$ cat src/rtl/score_packer.sv
// Packs NUM_CLASSES serial class scores into one wide frame for the argmax stage.
// Holds the frame, with a NaN summary flag, until downstream takes it.
module score_packer #(
  parameter int DATA_WIDTH  = 32,
  parameter int NUM_CLASSES = 10
) (
  input  logic                              clk,
  input  logic                              reset,
  input  logic                              in_valid,
  input  logic [DATA_WIDTH-1:0]             in_data,
  output logic                              in_ready,
  input  logic                              flush,
  output logic                              out_valid,
  input  logic                              out_ready,
  output logic [DATA_WIDTH*NUM_CLASSES-1:0] n,
  output logic                              nan_flag,
  output logic [3:0]                        count,
  output logic                              state_dbg
);

  // Handshake: a word moves on a rising edge where in_valid && in_ready; a frame
  // moves on a rising edge where out_valid && out_ready. in_ready/out_valid are
  // decoded from the state register only, never from in_valid or out_ready.
  typedef enum logic {
    COLLECT = 1'b0,
    HOLD    = 1'b1
  } state_t;

  localparam logic [3:0] LAST = 4'(NUM_CLASSES - 1);

  state_t state, state_next;
  logic   accept;
  logic   last;
  logic   in_nan;

  assign in_ready  = (state == COLLECT);
  assign out_valid = (state == HOLD);
  assign state_dbg = state;

  // flush wins over a simultaneous in_valid, so the flushed-cycle word is dropped.
  assign accept = in_ready && in_valid && !flush;
  assign last   = accept && (count == LAST);
  assign in_nan = (in_data[30:23] == 8'hFF) && (in_data[22:0] != 23'd0);

  always_comb begin
    state_next = state;
    case (state)
      COLLECT: if (last)      state_next = HOLD;
      HOLD:    if (out_ready) state_next = COLLECT;
      default:                state_next = COLLECT;
    endcase
  end

  always_ff @(posedge clk or posedge reset) begin
    if (reset) state <= COLLECT;
    else       state <= state_next;
  end

  always_ff @(posedge clk or posedge reset) begin
    if (reset) begin
      count    <= 4'd0;
      n        <= '0;
      nan_flag <= 1'b0;
    end else if (in_ready && flush) begin
      count    <= 4'd0;
      nan_flag <= 1'b0;
    end else if (accept) begin
      count    <= last ? 4'd0 : count + 4'd1;
      nan_flag <= (count == 4'd0) ? in_nan : (nan_flag | in_nan);
      // Class 0 lands in the MSBs; stale words from a flushed frame get overwritten.
      for (int i = 0; i < NUM_CLASSES; i++) begin
        if (count == 4'(i)) n[DATA_WIDTH*(NUM_CLASSES-1-i) +: DATA_WIDTH] <= in_data;
      end
    end
  end

endmodule

$ cat config.mk
export PLATFORM = asap7
export DESIGN_NAME = score_packer
export DESIGN_NICKNAME = d
export VERILOG_FILES = /design/src/rtl/score_packer.sv
export SDC_FILE = /design/constraint.sdc
export NUM_CORES = 1
export LEC_CHECK = 0
export ABC_CLOCK_PERIOD_IN_PS = 2030
export BUFFER_PORTS_ARGS = -buffer_cell BUFx2_ASAP7_75t_R
export CAP_MARGIN = 20
export CORE_ASPECT_RATIO = 1.1
export CORE_MARGIN = 1
export CORE_UTILIZATION = 60
export CORNER = TC
export CTS_CLUSTER_SIZE = 30
export DETAILED_ROUTE_END_ITERATION = 10
export GPL_ROUTABILITY_DRIVEN = 0
export PLACE_DENSITY = 0.88
export SLEW_MARGIN = 0
export SYNTH_ARGS = -nofsm -noshare
export SYNTH_HDL_FRONTEND = slang
export SYNTH_SLANG_ARGS = --single-unit
$ cat constraint.sdc
# times in ps, capacitances in fF
create_clock -name clk -period 2030 [get_ports clk]
set_input_delay 203 -clock clk [delete_from_list [all_inputs] [get_ports clk]]
set_output_delay 203 -clock clk [all_outputs]
set_load 2 [all_outputs]
$ cat asap7_excerpts/config.mk
# Some lines of asap7/config.mk
# A value set with ?= is a default, which the design's own settings replace.
export DONT_USE_CELLS          = *x1p*_ASAP7* *xp*_ASAP7*
export DONT_USE_CELLS          += SDF* ICG*
export IO_PLACER_H             ?= M4
export IO_PLACER_V             ?= M5
export MIN_ROUTING_LAYER       ?= M2
export MIN_CLK_ROUTING_LAYER   ?= M4
export MAX_ROUTING_LAYER       ?= M7
$ cat asap7_excerpts/tech.lef
# Some lines of asap7/lef/asap7_tech_1x_201209.lef
LAYER M1
  TYPE ROUTING ;
  DIRECTION VERTICAL ;
  PITCH 0.036 ;
  WIDTH 0.018 ;
END M1
LAYER M2
  TYPE ROUTING ;
  DIRECTION HORIZONTAL ;
  WIDTH 0.018 ;
  PITCH 0.045 0.036 ;
END M2
LAYER M3
  TYPE ROUTING ;
  DIRECTION VERTICAL ;
  PITCH 0.036 ;
  WIDTH 0.018 ;
END M3
LAYER M4
  TYPE ROUTING ;
  DIRECTION HORIZONTAL ;
  PITCH 0.048 ;
  WIDTH 0.024 ;
END M4
LAYER M5
  TYPE ROUTING ;
  DIRECTION VERTICAL ;
  PITCH 0.048 ;
  WIDTH 0.024 ;
END M5
LAYER M6
  TYPE ROUTING ;
  DIRECTION HORIZONTAL ;
  PITCH 0.064 ;
  WIDTH 0.032 ;
END M6
LAYER M7
  TYPE ROUTING ;
  DIRECTION VERTICAL ;
  PITCH 0.064 ;
  WIDTH 0.032 ;
  TYPE ROUTING ;
  DIRECTION VERTICAL ;
END M7
# Some lines of asap7/lef/asap7sc7p5t_28_R_1x_220121a.lef
SITE asap7sc7p5t
  CLASS CORE ;
  SIZE 0.054 BY 0.270 ;
END asap7sc7p5t
$ cat asap7_excerpts/setRC.tcl
# Some lines of asap7/setRC.tcl
# kohm/um and fF/um, for estimates until the routed wires are extracted.
set_layer_rc -layer M2 -resistance 4.62311E-02 -capacitance 1.84542E-01
set_layer_rc -layer M3 -resistance 3.63251E-02 -capacitance 1.53955E-01
set_layer_rc -layer M4 -resistance 2.03083E-02 -capacitance 1.89434E-01
set_layer_rc -layer M5 -resistance 1.93005E-02 -capacitance 1.71593E-01
set_layer_rc -layer M6 -resistance 1.18619E-02 -capacitance 1.76146E-01
set_layer_rc -layer M7 -resistance 1.25311E-02 -capacitance 1.47030E-01
set_wire_rc -signal -resistance 3.23151E-02 -capacitance 1.73323E-01
set_wire_rc -clock -resistance 5.13971E-02 -capacitance 1.44549E-01
$ cat asap7_excerpts/cells.lib
/* Parts of the Liberty data used for synthesis and timing (excerpt, values as in the source).
   Cells: for some kinds of gate, the type with the most instances after synthesis (run 1). It also
   covers part of the worst setup path after layout (run 1). Some of that path's arcs have their
   delay table, in full. The other tables are samples, cut to their first index points. All files
   have the units and conditions of the first. Everything else is left out. */
/* asap7/lib/NLDM/asap7sc7p5t_AO_RVT_TT_nldm_211120.lib.gz */
library (asap7sc7p5t_AO_RVT_TT_nldm_211120) {
  delay_model : table_lookup;
  capacitive_load_unit (1,ff);
  leakage_power_unit : "1pW";
  time_unit : "1ps";
  voltage_unit : "1V";
  nom_temperature : 25;
  nom_voltage : 0.7;
  operating_conditions (PVT_0P7V_25C) {
    process : 1;
    temperature : 25;
    voltage : 0.7;
  }
  cell (AO21x1_ASAP7_75t_R) {
    area : 0.08748;
    leakage_power () {
      value : 121.333;
    }
    pin (Y) {
      direction : output;
      function : "(A1 * A2) + (B)";
      max_capacitance : 46.08;
    }
    pin (A1) {
      direction : input;
      capacitance : 0.556025;
      rise_capacitance : 0.556025;
      fall_capacitance : 0.547479;
    }
    pin (A2) {
      direction : input;
      capacitance : 0.57002;
      rise_capacitance : 0.57002;
      fall_capacitance : 0.56961;
    }
    pin (B) {
      direction : input;
      capacitance : 0.570737;
      rise_capacitance : 0.56451;
      fall_capacitance : 0.570737;
    }
  }
}
/* asap7/lib/NLDM/asap7sc7p5t_INVBUF_RVT_TT_nldm_220122.lib.gz */
library (asap7sc7p5t_INVBUF_RVT_TT_nldm_211120) {
  lu_table_template (delay_template_7x7_x1) {
    variable_1 : input_net_transition;
    variable_2 : total_output_net_capacitance;
  }
  cell (BUFx3_ASAP7_75t_R) {
    area : 0.08748;
    pin (Y) {
      direction : output;
      function : "A";
      max_capacitance : 92.16;
      timing () {
        related_pin : "A";
        timing_sense : positive_unate;
        timing_type : combinational;
        cell_fall (delay_template_7x7_x1) {
          index_1 ("5, 10, 20, 40, 80, 160, 320");
          index_2 ("1.44, 2.88, 5.76, 11.52, 23.04, 46.08, 92.16");
          values ( \
            "16.6395, 18.8667, 22.6254, 29.2754, 41.9648, 67.0208, 116.975", \
            "18.3329, 20.5664, 24.3236, 30.9962, 43.6936, 68.7655, 118.733", \
            "22.0225, 24.2364, 27.9728, 34.4761, 47.1618, 72.2073, 122.171", \
            "28.2286, 30.5576, 34.4179, 41.1153, 53.6814, 78.6843, 128.637", \
            "36.802, 39.3076, 43.3931, 50.3196, 63.009, 88.0221, 137.98", \
            "48.5232, 51.374, 55.7983, 62.9923, 75.8811, 100.929, 150.946", \
            "64.3952, 67.6884, 72.6856, 80.5673, 93.6845, 118.575, 168.232" \
          );
        }
      }
    }
    pin (A) {
      direction : input;
      capacitance : 0.62959;
      rise_capacitance : 0.62959;
      fall_capacitance : 0.629566;
    }
  }
  cell (INVx1_ASAP7_75t_R) {
    area : 0.04374;
    leakage_power () {
      value : 51.1588;
    }
    pin (Y) {
      direction : output;
      function : "!A";
      max_capacitance : 46.08;
    }
    pin (A) {
      direction : input;
      capacitance : 0.619928;
      rise_capacitance : 0.619928;
      fall_capacitance : 0.619647;
    }
  }
}
/* asap7/lib/NLDM/asap7sc7p5t_OA_RVT_TT_nldm_211120.lib.gz */
library (asap7sc7p5t_OA_RVT_TT_nldm_211120) {
  power_lut_template (power_template_7x7_x1) {
    variable_1 : input_transition_time;
    variable_2 : total_output_net_capacitance;
  }
  cell (OA21x2_ASAP7_75t_R) {
    area : 0.10206;
    leakage_power () {
      value : 177.822;
    }
    pin (Y) {
      direction : output;
      function : "(A1 * B) + (A2 * B)";
      max_capacitance : 92.16;
      internal_power () {
        related_pin : "B";
        when : "(!A1 * A2)";
        rise_power (power_template_7x7_x1) {
          index_1 ("5, 10, 20");
          index_2 ("1.44, 2.88");
          values ( \
            "0.171632, 0.179926", \
            "0.167973, 0.176017", \
            "0.163838, 0.167562" \
          );
        }
      }
    }
    pin (A1) {
      direction : input;
      capacitance : 0.554684;
      rise_capacitance : 0.547145;
      fall_capacitance : 0.554684;
    }
    pin (A2) {
      direction : input;
      capacitance : 0.584891;
      rise_capacitance : 0.583924;
      fall_capacitance : 0.584891;
    }
    pin (B) {
      direction : input;
      capacitance : 0.572654;
      rise_capacitance : 0.572654;
      fall_capacitance : 0.565111;
    }
  }
}
/* asap7/lib/NLDM/asap7sc7p5t_SEQ_RVT_TT_nldm_220123.lib */
library (asap7sc7p5t_SEQ_RVT_TT_nldm_220123) {
  power_lut_template (passive_power_template_7x1) {
    variable_1 : input_transition_time;
  }
  cell (DFFASRHQNx1_ASAP7_75t_R) {
    area : 0.37908;
    leakage_power () {
      value : 288.555;
    }
    pin (QN) {
      direction : output;
      function : "IQN";
      max_capacitance : 46.08;
    }
    pin (CLK) {
      direction : input;
      capacitance : 0.462899;
      rise_capacitance : 0.462899;
      fall_capacitance : 0.461096;
      internal_power () {
        when : "(!D * !RESETN * !SETN * !QN)";
        rise_power (passive_power_template_7x1) {
          index_1 ("5, 10, 20");
          values ( \
            "0.267014, 0.264108, 0.259228" \
          );
        }
      }
    }
    pin (D) {
      direction : input;
      capacitance : 0.561679;
      rise_capacitance : 0.561679;
      fall_capacitance : 0.558755;
    }
    pin (RESETN) {
      direction : input;
      capacitance : 0.73979;
      rise_capacitance : 0.73979;
      fall_capacitance : 0.737324;
    }
    pin (SETN) {
      direction : input;
      capacitance : 1.07945;
      rise_capacitance : 1.07724;
      fall_capacitance : 1.07945;
    }
    ff (IQN,IQNN) {
      clear : "!SETN";
      clocked_on : "CLK";
      next_state : "!D";
      preset : "!RESETN";
    }
  }
}
/* asap7/lib/NLDM/asap7sc7p5t_SIMPLE_RVT_TT_nldm_211120.lib.gz */
library (asap7sc7p5t_SIMPLE_RVT_TT_nldm_211120) {
  lu_table_template (delay_template_7x7_x1) {
    variable_1 : input_net_transition;
    variable_2 : total_output_net_capacitance;
  }
  cell (OR4x1_ASAP7_75t_R) {
    area : 0.10206;
    pin (Y) {
      direction : output;
      function : "(A) + (B) + (C) + (D)";
      max_capacitance : 46.08;
      timing () {
        related_pin : "C";
        timing_sense : positive_unate;
        timing_type : combinational;
        cell_fall (delay_template_7x7_x1) {
          index_1 ("5, 10, 20, 40, 80, 160, 320");
          index_2 ("0.72, 1.44, 2.88, 5.76, 11.52, 23.04, 46.08");
          values ( \
            "35.9731, 40.037, 46.6531, 57.6871, 77.3839, 115.103, 189.812", \
            "37.0221, 41.0928, 47.6996, 58.7343, 78.4318, 116.153, 190.878", \
            "39.0437, 43.1296, 49.7185, 60.7637, 80.4681, 118.192, 192.902", \
            "42.902, 46.9748, 53.553, 64.5761, 84.3151, 121.999, 196.723", \
            "48.9047, 53.1594, 59.9944, 71.2785, 91.1183, 128.847, 203.599", \
            "57.799, 62.252, 69.3914, 80.9664, 101.113, 139.253, 214.079", \
            "72.4638, 77.395, 85.0351, 97.0847, 117.632, 155.857, 231.049" \
          );
        }
      }
    }
    pin (A) {
      direction : input;
      capacitance : 0.596175;
      rise_capacitance : 0.596175;
      fall_capacitance : 0.592498;
    }
    pin (B) {
      direction : input;
      capacitance : 0.551855;
      rise_capacitance : 0.541074;
      fall_capacitance : 0.551855;
    }
    pin (C) {
      direction : input;
      capacitance : 0.547777;
      rise_capacitance : 0.537029;
      fall_capacitance : 0.547777;
    }
    pin (D) {
      direction : input;
      capacitance : 0.567232;
      rise_capacitance : 0.554792;
      fall_capacitance : 0.567232;
    }
  }
}
# After elaboration in Yosys (flattened, before gate mapping)

Cells that the tools add are included.

Word-level logic and storage cells: 55
Output and inout port bits: 328
Bits in registers: 326

Eq/ne operators: 10
$add $sub $neg: 1
Mux-type cells: 9
Bitwise operators: 3
Reduce and logical (&&, ||, !) cells: 19

Operators with widths:

| kind                                           | number |
|---|---|
| AND reduction 3 bit                            | 10 |
| nonzero test 23 bit                            | 1 |
| == test 4 x 3 -> 1 bit (second input constant) | 4 |
| 2-to-1 mux 4 bit                               | 3 |
| == test 4 x 2 -> 1 bit (second input constant) | 2 |
| == test 4 bit (second input constant)          | 2 |
| == test 8 bit (second input constant)          | 1 |
| logical AND 1 bit                              | 5 |
| 2-to-1 mux 1 bit                               | 5 |
| adder 4 x 1 -> 4 bit (second input constant)   | 1 |
| == test 4 x 1 -> 1 bit (second input constant) | 1 |
| logical NOT 4 bit                              | 1 |
| NOT 1 bit                                      | 2 |
| case mux 1 bit (2 select lines)                | 1 |
| nonzero test 2 bit                             | 1 |
| logical NOT 1 bit                              | 1 |
| OR 1 bit                                       | 1 |

# Longest topological paths before layout

Gate-level depths: netlist (run 1).

Depth in word-level cells: 7
Gate-level depth with buffers: 8
Depth with buffers taken out: 4

# Least setup slack after synthesis (run 1)

OpenSTA, ideal clock, no wires.

Kind: in2reg
From: input port flush
To: register n[7]
Setup time: 18.8 ps
Arrival time: 394.8 ps
Path buffers: 3
Required time: 2011.2 ps
Stages: 7
Slack: 1616.3 ps
Cells stage by stage: BUFx3 -> INVx1 -> AND5x1 -> BUFx3 -> BUFx2 -> AO21x1 -> OA21x2

Word-level cells in the longest chain between the ends: 3
Elaborated cells on any way between the ends: 5
Classes of those cells: bitwise: 1; reduce/logical: 4

Ends and longest elaborated chain:

| item                                                          | RTL line | text |
|---|---|---|
| start: declaration                                            | 12       | `input logic flush,` |
| logical NOT 1 bit / logical AND 1 bit (equally long branches) | 41, 64   |  |
| logical AND 1 bit / NOT 1 bit (equally long branches)         | --       |  |
| AND reduction 3 bit (no line) *                               | --       |  |
| end signal: indexed assignment                                | 72       | `if (count == 4'(i)) n[DATA_WIDTH*(NUM_CLASSES-1-i) +: DATA_WIDTH] <= in_data;` |
| end: declaration                                              | 15       | `output logic [DATA_WIDTH*NUM_CLASSES-1:0] n,` |

Mark *: on every way between the ends. The rest lies on a longest branch, timed or not.
A chain may end at the register's enable or synchronous reset.

# Worst setup path in the final report (run 1)

From: input port in_valid
To: register n[77]

Word-level cells in the longest chain between the ends: 3

Ends and longest elaborated chain:

| item                            | RTL line | text |
|---|---|---|
| start: declaration              | 9        | `input logic in_valid,` |
| logical AND 1 bit (2 in series) | 41       | `assign accept = in_ready && in_valid && !flush;` |
| AND reduction 3 bit (no line)   | --       |  |

Every way passes these cells.

# Use of the excerpt's cells after synthesis (run 1)

Instances and area:

| cell type        | number | area (um^2) |
|---|---|---|
| INVx1            | 330    | 14.434 |
| DFFASRHQNx1      | 326    | 123.580 |
| OA21x2           | 320    | 32.659 |
| AO21x1           | 129    | 11.285 |
| BUFx3            | 14     | 1.225 |
| OR4x1            | 5      | 0.510 |
| other types (19) | 350    | 30.414 |
| all cells        | 1474   | 214.107 |

# Slew, load and delay along the final worst setup path (run 1)

With extracted wires. A load is pins plus wire; the timer also models wire resistance, so a delay can differ from the table's value at that load.

Kind: in2reg
Input arrival: 203.0 ps

Arc by arc:

| cell type | timing arc | transitions | input wire delay (ps) | input slew (ps) | output load (fF) | cell delay (ps) | output arrival (ps) |
|---|---|---|---|---|---|---|---|
| BUFx2     | A->Y       | rise->rise  | 0.1                   | 0.2             | 5.13             | 23.3            | 226.4 |
| INVx1     | A->Y       | rise->fall  | 0.3                   | 27.1            | 1.75             | 16.1            | 242.8 |
| OR4x1     | C->Y       | fall->fall  | 0.1                   | 18.4            | 25.91            | 119.0           | 362.0 |
| BUFx3     | A->Y       | fall->fall  | 15.4                  | 204.4           | 50.58            | 90.6            | 468.0 |
| NOR2x1    | B->Y       | fall->rise  | 16.6                  | 148.3           | 26.96            | 156.1           | 640.6 |
| OA21x2    | A2->Y      | rise->rise  | 6.3                   | 260.4           | 0.79             | 52.7            | 699.6 |

Arrival time: 699.7 ps
Required time: 2104.3 ps
Slack: 1404.6 ps

==> results by stage, run 1 <==
Status:
- The flow ran to the end, and the final reports show no timing, DRC or antenna violations.

Setup path:
- STA classifies the critical path endpoint as a flop.
- The startpoint of the lowest-slack register-to-register path is out_valid.
- The worst register-to-register path has a setup slack of between 1000 and 1500 ps.
- The length in cells of the worst reg-to-reg path is 5.
- For the worst setup path, the data arrival time is roughly 700 ps.
- STA classifies the critical path startpoint as an input port.
- In this run the critical register-to-register path is captured at n[77].
- The critical path required time is between 2000 and 2500 ps.
- The critical path is of the input port to flop type.
- In this run the worst path has a maximum fanout of 67.

STA:
- Of the available clock period, the critical path in the final layout requires a little under a third.
- Counting I/O delays and the setup requirement, the final critical path takes ~630 ps.
- Setup violations remaining at the end of the flow were counted as 0.
- The minimum setup slack in the final design is between 1000 and 1500 ps.
- The final hold violation count came to 0.
- In this run the tightest slew margin relative to its limit is around 7.6%.
- The final count of pins violating max slew is 0.
- The final setup TNS is 0 ps.
- The worst-margin pin slew is 295.8 ps.
- Setup repair after global routing left no endpoint under its margin.
- Based on the critical path, the design can be clocked at up to 1599 MHz.
- The worst-case clock skew is 7.718 ps.

GRT:
- In the global route stage, overall resource usage came out at between 10% and 20%.
- The first global-routing pass estimated 8.316 mm of wire.
- Entering global routing, the biggest net connects between 100 and 150 pins.
- The M4 track utilization from global routing is under 10%.
- The number of global-route vias before repair came to approximately 15000.
- The peak-usage layer in the global routing report is M2.
- For this run the aggregate overflow at the end of global routing stands at 0.
- For this run, global-route usage on M3 was measured as 30.84%.
- Global routing used between 30% and 40% of the available M2 tracks.

Finish:
- In the final layout, the share of cells above drive strength 1 is a little under two fifths.
- The top cell types in the final layout, fill and taps aside, are BUFx2_ASAP7_75t_R, INVx1_ASAP7_75t_R, DFFASRHQNx1_ASAP7_75t_R, TIEHIx1_ASAP7_75t_R, OA21x2_ASAP7_75t_R.
- The area added between synthesis and finish is 21.10%.
- After the last flow step, the layout net total stands at around 2100.
- The number of fill cells is between 1500 and 2000.
- The most frequent standard cell in the layout excluding fill and tap cells is BUFx2_ASAP7_75t_R.
- Across the whole layout, storage elements account for approximately 120 um^2.
- The number of inserted diodes is 0.
- The combined area of the multi-input logic cells is 65.68 um^2.

Pwr:
- The peak ir drop on the vdd network is around 1100 uV.
- The total power density per cell area is about 3000 nW/um^2.
- In this run the static leakage power is around 180 nW.

Logic synthesis:
- The Yosys warning count is 1.
- After synthesis the cells add up to approximately 210 um^2.
- Counting flops and latches in the post-synthesis netlist gives 326.
- Synthesis handed over a netlist of around 1500 instances.
- The share of synthesized area in the top cell type comes to 57.72%.
- A synthesized cell averages around 0.15 um^2.
- After synthesis, the cell types taking the most area are DFFASRHQNx1_ASAP7_75t_R, OA21x2_ASAP7_75t_R, INVx1_ASAP7_75t_R.
- The sequential area share after synthesis is 57.72%.
- The number of different library cells used by synthesis comes to 25.
- The post-synthesis cell type with the largest combined area is DFFASRHQNx1_ASAP7_75t_R.

Floorplanning:
- The die covers approximately 440 um^2.
- The floorplan step set the die width to ~20 um.
- Measured along the y axis, the die boundary spans roughly 22 um.
- The top-level I/O count is between 300 and 400.
- After floorplanning, the core was sized to cover about 350 um^2.
- The row count is 73.
- The initial cell density of the core is about three fifths.

CTS:
- The TritonCTS clock tree is built.
- The later pin in the worst-skew pair is clocked with a latency of 98 ps.
- The total of cells resized after clock tree synthesis is 0.
- The CTS sink count is between 300 and 400.
- TritonCTS created 38 clock buffers.
- The cts-stage hold buffer count is 0.
- In this run the deepest clock path goes through 3 buffers.
- The clock transition at the registers of the reported paths is between 15 and 20 ps.
- The post-CTS setup buffer count is 0.
- The clock root buffer is BUFx4_ASAP7_75t_R.
- The clock tree synthesis step divided the H-tree into 2 levels.

Min path:
- The depth of the worst hold-timing path is 2.
- The path class of the tightest hold or removal check is flop to flop.
- The path with the worst hold slack has its endpoint at n[214].
- The start point of the worst min-delay path is n[214].

Drt:
- After detailed routing, the number of vias per cell comes to 7.169.
- The DRC violation total after the first TritonRoute iteration is 477.
- After detailed routing, the number of remaining DRC violations is 0.
- The first-pass iteration count of the detailed router is 4.
- The detailed-route wire length per cell is between 2 and 2.5 um.
- The total number of vias is 16195.
- The residual antenna-violating net count after detailed routing is 0.
- The total wirelength of the detailed-routed design is around 5.6 mm.

Run:
- Max-cap violations in this run came to 0.

Place:
- The post-placement setup slack is about 1300 ps.
- Detailed placement finished with a half-perimeter wire length of approximately 3.8 mm.
- During placement, the flow inserted port buffers numbering between 300 and 400.
==> synth_stat cells, drive strengths merged <==
cell,number
INV,330
DFFASRHQN,326
OA21,320
AO21,129
BUF,127
OR3,98
NAND2,74
OR2,33
AND4,5
OR4,5
AND2,4
AND3,4
NOR2,4
OR5,4
OAI21,3
AND5,2
XNOR2,2
AO22,1
AO32,1
AOI21,1
TIEHI,1
==> cell families (layout without fill, tap and decap cells) <==
| group | after synthesis | count (layout) | synth area share, % |
|---|---|---|---|
| buffers and inverters | 457 | 771 | 11.58 |
| AOI/OAI and AO/OA | 455 | 455 | 20.86 |
| and+or+nand+nor | 233 | 233 | 9.670 |
| xor gates and xnor gates | 2 | 2 | 0.1498 |
| other | 1 | 326 | 0.02043 |
| DFF | 326 | 326 | 57.72 |
==> worst max path at each step <==
| stage | from | slack, ps | endpoint |
|---|---|---|---|
| after floorplan | reset | 923 | count[0] |
| after global placement | in_valid | 1337 | n[94] |
| after detailed placement | in_valid | 1323 | n[91] |
| after CTS | in_valid | 1425 | n[64] |
| after global routing | in_valid | 1408 | n[81] |
| final | in_valid | 1405 | n[77] |
==> stage by stage <==
stage | total power, W | std cells | cell area [um^2] | hold slack (ps) | util, %
floorplan | 0.0005331 | 1799 | 228.3 | 68.40 | -
global placement | 0.0006250 | 2195 | 250.0 | 70.64 | 70.53
detailed placement | 0.0006306 | 2195 | 250.0 | 70.50 | 70.53
CTS | 0.0007750 | 2259 | 259.3 | 70.75 | 73.16
global route | 0.0007982 | 2259 | 259.3 | 72.11 | 73.16
finish | 0.0007764 | 2259 | 259.3 | 70.56 | 73.16
==> metal layers <==
layer	routed length, um	vias to the layer above	share of wire, %
M3	2732	1794	49
M6	0	0	0
M5	189	0	3.4
M7	0	-	0
M4	1091	246	19
M2	1591	8667	28
M1	-	5488	-
==> critical path: stages <==
cell and delay (ps):
BUFx2_ASAP7_75t_R 23, INVx1_ASAP7_75t_R 16, OR4x1_ASAP7_75t_R 119, BUFx3_ASAP7_75t_R 91, NOR2x1_ASAP7_75t_R 156, OA21x2_ASAP7_75t_R 53
==> registers in the layout (all words and copies together) (netlist names) <==
| signal | count |
|---|---|
| count | 4 |
| out_valid | 1 |
| n | 320 |
| nan_flag | 1 |
==> power breakdown <==
group | total (W) | switching, W | leakage (nW) | internal [W]
Combinational | 0.000335 | 0.000173 | 115 | 0.000161
Sequential | 0.000294 | 0.0000294 | 56.0 | 0.000265
Clock | 0.000147 | 0.0000657 | 11.8 | 0.0000816
Total | 0.000776 | 0.000268 | 183 | 0.000508
==> cell type report <==
class,instances,share of cell area [%]
Inverter,330,5.584
Clock inverter,1,0.1237
Sequential cell,326,47.66
Tie cell,326,5.499
Timing Repair Buffer,377,10.70
Multi-Input combinational cell,690,25.33
Tap cell,146,1.642
Clock buffer,63,3.464
(Power assumes the default switching activity.)
==> run 2: changes to the inputs <==
ABC_CLOCK_PERIOD_IN_PS = 605   (was 2030)
CORE_UTILIZATION = 56   (was 60)
PLACE_DENSITY = 0.83   (was 0.88)
clock period = 605 ps   (was 2030 ps; I/O delays follow)
==> results by stage, run 2 (synthesized netlist as in run 1, its figures left out) <==
CTS:
- The TritonCTS clock tree is built.
- The number of clock buffers inserted by TritonCTS is 38 (unchanged).
- The post-CTS setup buffer count is 0 (unchanged).
- The total of cells resized after clock tree synthesis is 0 (unchanged).
- The maximum buffer depth of the clock tree came to 3 (unchanged).
- The clock transition at the registers of the reported paths came to 17 ps (+2 ps).
- The CTS sink count was 326 (unchanged).
- The H-tree depth is 2 (unchanged).
- The clock root buffer is BUFx4_ASAP7_75t_R.
- The cts-stage hold buffer count is 4 (+4).
- The clock latency at the later pin of the worst-skew pair came to 99 ps (about the same).

Setup path:
- The worst stage delay on the critical path came to 145 ps (-11 ps).
- The signal on the critical path passes through AND5x1 > BUFx3 > NAND2x1 > OA21x2.
- The worst setup path is launched from a flop.
- The slowest library cell on the worst path is NAND2x1_ASAP7_75t_R.
- The count of buffer and inverter cells on the critical path is 1 (-2).
- The startpoint-to-endpoint class of the critical path is flop to flop.
- The critical path required time came to 682 ps (-1423 ps).
- The worst endpoint data arrival time was 520 ps (-180 ps).
- The internal reg-to-reg setup slack was 162 ps (-1254 ps).
- STA classifies the critical path endpoint as a flop.
- The biggest fanout along the worst timing path is 65 (-3.0%).
- Broken down by cell family, the worst path's largest delay share belongs to simple AND/OR/NAND/NOR gates.

Floorplanning:
- The die width is 20.64 um (+3.2%).
- The initial cell density of the core is 56.92% (-3.5 points).
- The area of the core region is 376.2 um^2 (+6.1%).
- The row count was 75 (+2.7%).
- The die footprint came to 464.6 um^2 (+6.4%).
- The top-level I/O count is 365 (unchanged).
- The die span in y is 22.51 um (+3.2%).

GRT:
- The number of global-route vias before repair is 14399 (-0.85%).
- The largest net degree at the start of global routing was 137 (+8.7%).
- The leftover overflow at the end of global routing is 0 (unchanged).
- The M3 global-route usage was 29.90% (-0.93 points).
- The global routing usage summed across all routing layers is 14.58% (-0.55 points).
- The global-route wire length before repair is 8.432 mm (+1.4%).
- The peak-usage layer in the global routing report is M2.
- The M4 track utilization from global routing came to 7.146% (-0.13 points).
- The global routing usage on M2 is 31.84% (-1.6 points).

Min path:
- The tightest min-delay check is of the input port to flop type.

STA:
- The final count of pins violating max slew is 0 (unchanged).
- The final hold violation count came to 0 (unchanged).
- The worst-margin pin slew is 258.5 ps (-37.27 ps).
- Setup repair after global routing left no endpoint under its margin.
- The worst hold margin is 5.365 ps (-65.20 ps).
- For this run, the top clock speed supported by timing is 2256 MHz.
- The period utilization is 73.27%.
- The max-slew headroom at the worst pin was 19.22% (+12 points).
- The clock period minus final worst setup slack is 443.3 ps.
- The worst-case clock skew came to 7.894 ps (+0.1765 ps).
- The final setup TNS is 0 ps (unchanged).
- The final setup violation count was 0 (unchanged).

Drt:
- The DRC violation total after the first TritonRoute iteration is 343 (-28%).
- The total wirelength of the detailed-routed design was 5.728 mm (+2.2%).
- The detailed-route wire length per cell is 2.510 um (+1.2%).
- The post-detailed-route via-to-cell ratio came to 7.072 (-1.4%).
- The remaining routing DRC violations is 0 (unchanged).
- The total number of vias is 16139 (-0.35%).
- The first-pass iteration count of the detailed router is 4 (unchanged).
- The residual antenna-violating net count after detailed routing is 0 (unchanged).

Finish:
- The area of all sequential standard cells is 123.6 um^2 (unchanged).
- In the layout the commonest cells are BUFx2_ASAP7_75t_R, INVx1_ASAP7_75t_R, DFFASRHQNx1_ASAP7_75t_R, TIEHIx1_ASAP7_75t_R, OA21x2_ASAP7_75t_R.
- The most frequent standard cell in the layout excluding fill and tap cells is BUFx2_ASAP7_75t_R.
- The number of fill cells is 1931 (+9.5%).
- The proportion of layout cells with a drive suffix above 1 came to 38.46% (+0.55 points).
- The number of flip-flops under the largest register name is 320 (unchanged).
- The final design utilization was 69.49% (-3.7 points).
- The combined area of the multi-input logic cells came to 65.68 um^2 (unchanged).
- In the final layout, the registers with the most flip-flops are n (320), count (4).
- The number of inserted diodes is 0 (unchanged).
- The count of nets after finishing is 2141 (+0.71%).
- Relative to the synthesized area, the layout overhead comes to 22.09%.
- The register ranked first by flip-flop count is n.

Place:
- The detailed placer's ending HPWL is 3.908 mm (+2.3%).
- The port buffer count came to 364 (unchanged).

Pwr:
- The static leakage is 186.4 nW (+1.9%).
- The peak ir drop on the vdd network is 3330 uV (+200%).
- The total power density per cell area came to 10100 nW/um^2 (+240%).

Run:
- The number of maximum-capacitance constraint violations is 0 (unchanged).

Status:
- The flow ran to the end, and the final reports show no timing, DRC or antenna violations.
==> run 2: worst paths after layout <==
| path | start | endpoint | cells after the start |
|---|---|---|---|
| max in group asynchronous | reset | n[286] | 5 |
| setup / recovery | out_valid | n[224] | 4 |
| hold / removal | in_data[7] | n[167] | 2 |
| min in group asynchronous | reset | n[176] | 4 |
| setup reg to reg | out_valid | n[224] | 4 |
| hold reg to reg | n[202] | n[202] | 2 |
==> run 2: report_power, final <==
part / internal [W] / switching, W
clock network: 0.000303 / 0.000227
logic: 0.000543 / 0.000580
registers: 0.000888 / 0.0000983
total: 0.00173 / 0.000905
==> run 2: layout make-up <==
class / count / share of cell area (%)
clock buffers: 67 / 3.776
well taps: 150 / 1.673
repair buffers: 392 / 11.10
multi-input cells: 690 / 25.13
inverters: 330 / 5.561
tie cells: 326 / 5.455
clock inverters: 1 / 0.02789
flip-flops and latches: 326 / 47.28
==> run 2: metrics by stage <==
stage	worst slack, ps	power, W	std cells	instance area [um^2]
finish	161.7	0.002639	2282	261.4
global route	148.9	0.002716	2282	261.4
CTS	172.8	0.002638	2277	261.0
detailed placement	174.9	0.002116	2205	250.8
global placement	180.2	0.002101	2205	250.8
floorplan	100.3	0.001783	1799	228.3
==> run 2: layer usage <==
metal / up-vias / routed length (um)
M7: - / 0
M6: 2 / 3
M5: 6 / 194
M4: 254 / 1017
M3: 1580 / 2814
M2: 8775 / 1699
M1: 5522 / -
==> run 3: changes to the inputs <==
ABC_CLOCK_PERIOD_IN_PS = 430   (was 605)
clock period = 430 ps   (was 605 ps; I/O delays follow)
==> results by stage, run 3 (synthesized netlist as in run 1, its figures left out) <==
Pwr:
- The switching power came to 0.001274 W (+41%).
- The fraction of power consumed by sequential logic was 37.4% (about the same).
- The relative contribution of combinational cells to total power is 43.0% (+0.5 points).
- The peak ir drop on the vdd network was 4926 uV (+48%).
- The total power density per cell area is 13990 nW/um^2 (+39%).
- The fraction of power spent switching nets is 34.28% (about the same).
- The internal portion of total power is 0.002442 W (+41%).
- The share of total power in the clock network came to 19.6% (-0.5 points).
- The static leakage is 191.8 nW (+2.9%).

CTS:
- The clock latency at the later pin of the worst-skew pair is 99 ps (about the same).
- TritonCTS built the clock tree.
- The tree is rooted in a BUFx4_ASAP7_75t_R.
- The CTS sink count is 326 (unchanged).
- The number of clock buffers inserted by TritonCTS is 38 (unchanged).
- The clock transition at the registers of the reported paths is 16 ps (about the same).
- The H-tree depth was 2 (unchanged).
- The maximum buffer depth of the clock tree is 3 (unchanged).

GRT:
- The largest net degree at the start of global routing was 136 (-0.73%).
- The global-route wire length before repair was 8.476 mm (+0.52%).
- The number of global-route vias before repair is 14807 (+2.8%).
- The global routing usage summed across all routing layers is 14.59% (about the same).
- The leftover overflow at the end of global routing is 0 (unchanged).

STA:
- The final setup TNS is 0 ps (unchanged).
- The max-slew headroom at the worst pin came to 23.51% (+4.3 points).
- Setup repair after global routing left no endpoint under its margin.
- The fmax came to 2641 MHz (+17%).
- The final count of pins violating max slew is 0 (unchanged).
- The worst-case clock skew was 7.398 ps (-0.4958 ps).
- The final hold violation count is 0 (unchanged).
- The final setup violation count came to 0 (unchanged).
- The worst-margin pin slew is 244.8 ps (-13.74 ps).
- The clock period minus final worst setup slack is 378.6 ps (-64.65 ps).
- The worst hold margin is 6.231 ps (+0.8669 ps).
- The period utilization is 88.05% (+15 points).

Setup path:
- In this design, the largest share of critical-path delay is due to simple AND/OR/NAND/NOR gates.
- The worst endpoint data arrival time is 455 ps (-64 ps).
- Walking the worst path, the cells encountered are NAND2x1 > OR4x1 > BUFx3 > OR3x1 > OA21x2.
- STA classifies the critical path startpoint as a flop.
- The critical path required time is 507 ps (-175 ps).
- For this design, the slowest cell found on the critical path is DFFASRHQNx1_ASAP7_75t_R.
- The category of the worst setup path capture point is a flop.
- The setup path with the least slack is of type flop to flop.
- The biggest fanout along the worst timing path is 65 (unchanged).
- The worst stage delay on the critical path came to 103 ps (-42 ps).
- The count of buffer and inverter cells on the critical path was 1 (unchanged).

Finish:
- The proportion of layout cells with a drive suffix above 1 came to 39.82% (+1.4 points).
- The count of nets after finishing is 2189 (+2.2%).
- The library cells used most frequently in the layout, excluding fill and tap cells, are BUFx2_ASAP7_75t_R, INVx1_ASAP7_75t_R, DFFASRHQNx1_ASAP7_75t_R, TIEHIx1_ASAP7_75t_R, OA21x2_ASAP7_75t_R.
- The library cell used most frequently in the layout, excluding fill and tap cells, is BUFx2_ASAP7_75t_R.
- The number of flip-flops under the largest register name is 320 (unchanged).
- The number of inserted diodes is 0 (unchanged).
- The number of fill cells came to 1849 (-4.2%).
- The largest registers in the layout are n (320), count (4).
- The final design utilization is 70.60% (+1.1 points).
- The register ranked first by flip-flop count is n.
- The area added between synthesis and finish is 24.03%.

Floorplanning:
- The top-level I/O count is 365 (unchanged).
- The die footprint is 464.6 um^2 (unchanged).
- The die span in y is 22.51 um (unchanged).
- The row count is 75 (unchanged).
- The area of the core region was 376.2 um^2 (unchanged).
- The initial cell density of the core is 56.92% (unchanged).
- The die width is 20.64 um (unchanged).

Drt:
- The remaining routing DRC violations is 0 (unchanged).
- The routed length on M4 is 1.034 mm (+1.7%).
- The total length of routed M3 wires came to 2.777 mm (-1.3%).
- The total number of vias is 16686 (+3.4%).
- The total wirelength of the detailed-routed design is 5.786 mm (+1.0%).
- The first-pass iteration count of the detailed router is 4 (unchanged).
- The residual antenna-violating net count after detailed routing was 0 (unchanged).
- The detailed-route wire length per cell is 2.483 um (-1.1%).
- The DRC violation total after the first TritonRoute iteration is 485 (+41%).
- The post-detailed-route via-to-cell ratio is 7.161 (+1.3%).
- The wire length the detailed router placed on M2 came to 1.736 mm (+2.2%).

Min path:
- The path class of the tightest hold or removal check is input port to flop.

Place:
- The port buffer count came to 364 (unchanged).
- The detailed placer's ending HPWL came to 3.942 mm (+0.88%).

Status:
- The run finished with clean final reports.

Run:
- The number of maximum-capacitance constraint violations is 0 (unchanged).
## run 3: cell types whose count changed in the layout (fill, tap and decap cells not counted)
cell and change:
BUFx2_ASAP7_75t_R +38, BUFx8_ASAP7_75t_R +5, BUFx10_ASAP7_75t_R -5, BUFx3_ASAP7_75t_R +5, INVx3_ASAP7_75t_R -1, BUFx6f_ASAP7_75t_R +5
BUFx24_ASAP7_75t_R +1
## run 3: power groups by stage
stage,Combinational (W),Clock (W),Sequential [W]
CTS,0.00159,0.000725,0.00139
finish,0.00160,0.000729,0.00139
detailed placement,0.00158,0,0.00140
global route,0.00166,0.000757,0.00140
global placement,0.00156,0,0.00140
floorplan,0.00112,0,0.00138
## run 3: timing repair
item,in CTS,in global routing
hold buffers,43,3
gates resized for setup,0,0
setup buffers,0,0
hold endpoints to repair,345,8
## run 3: worst min-delay path, delay by kind of cell
family                 cells  cell delay, ps
buffers and inverters      2              46
AO/OA/AOI/OAI              1              30
## run 3: layout make-up
class,count,area (um^2),area share [%]
multi-input cells,690,65.68,24.73
well taps,150,4.374,1.647
inverters,330,14.54,5.474
tie cells,326,14.26,5.369
clock buffers,68,9.798,3.689
repair buffers,440,33.33,12.55
flip-flops and latches,326,123.6,46.54
## run 3: routing by layer
layer	GRT usage, %	vias up	share of wire (%)
M7	0	-	0
M1	-	5618	-
M2	33.04	8980	30
M5	3.887	4	4.1
M6	0	0	0.017
M3	29.17	1819	48
M4	6.146	265	18
## run 3: path summary, 6_finish.rpt
check / start / to / slack, ps / cells after the start
hold / removal: in_data[13] / n[237] / 6 / 3
setup reg to reg: out_valid / n[131] / 51 / 5
max in group asynchronous: reset / n[92] / 215 / 7
setup / recovery: out_valid / n[131] / 51 / 5
hold reg to reg: n[203] / n[203] / 71 / 2
min in group asynchronous: reset / n[108] / 8 / 5
## run 3: stage by stage
stage | cells | power, W | cell area, um^2 | worst slack, ps
floorplan | 1799 | 0.002506 | 228.4 | 95.82
global placement | 2215 | 0.002963 | 252.0 | 73.74
detailed placement | 2215 | 0.002985 | 252.0 | 65.46
CTS | 2326 | 0.003707 | 264.9 | 65.29
global route | 2330 | 0.003821 | 265.6 | 48.76
finish | 2330 | 0.003716 | 265.6 | 51.39
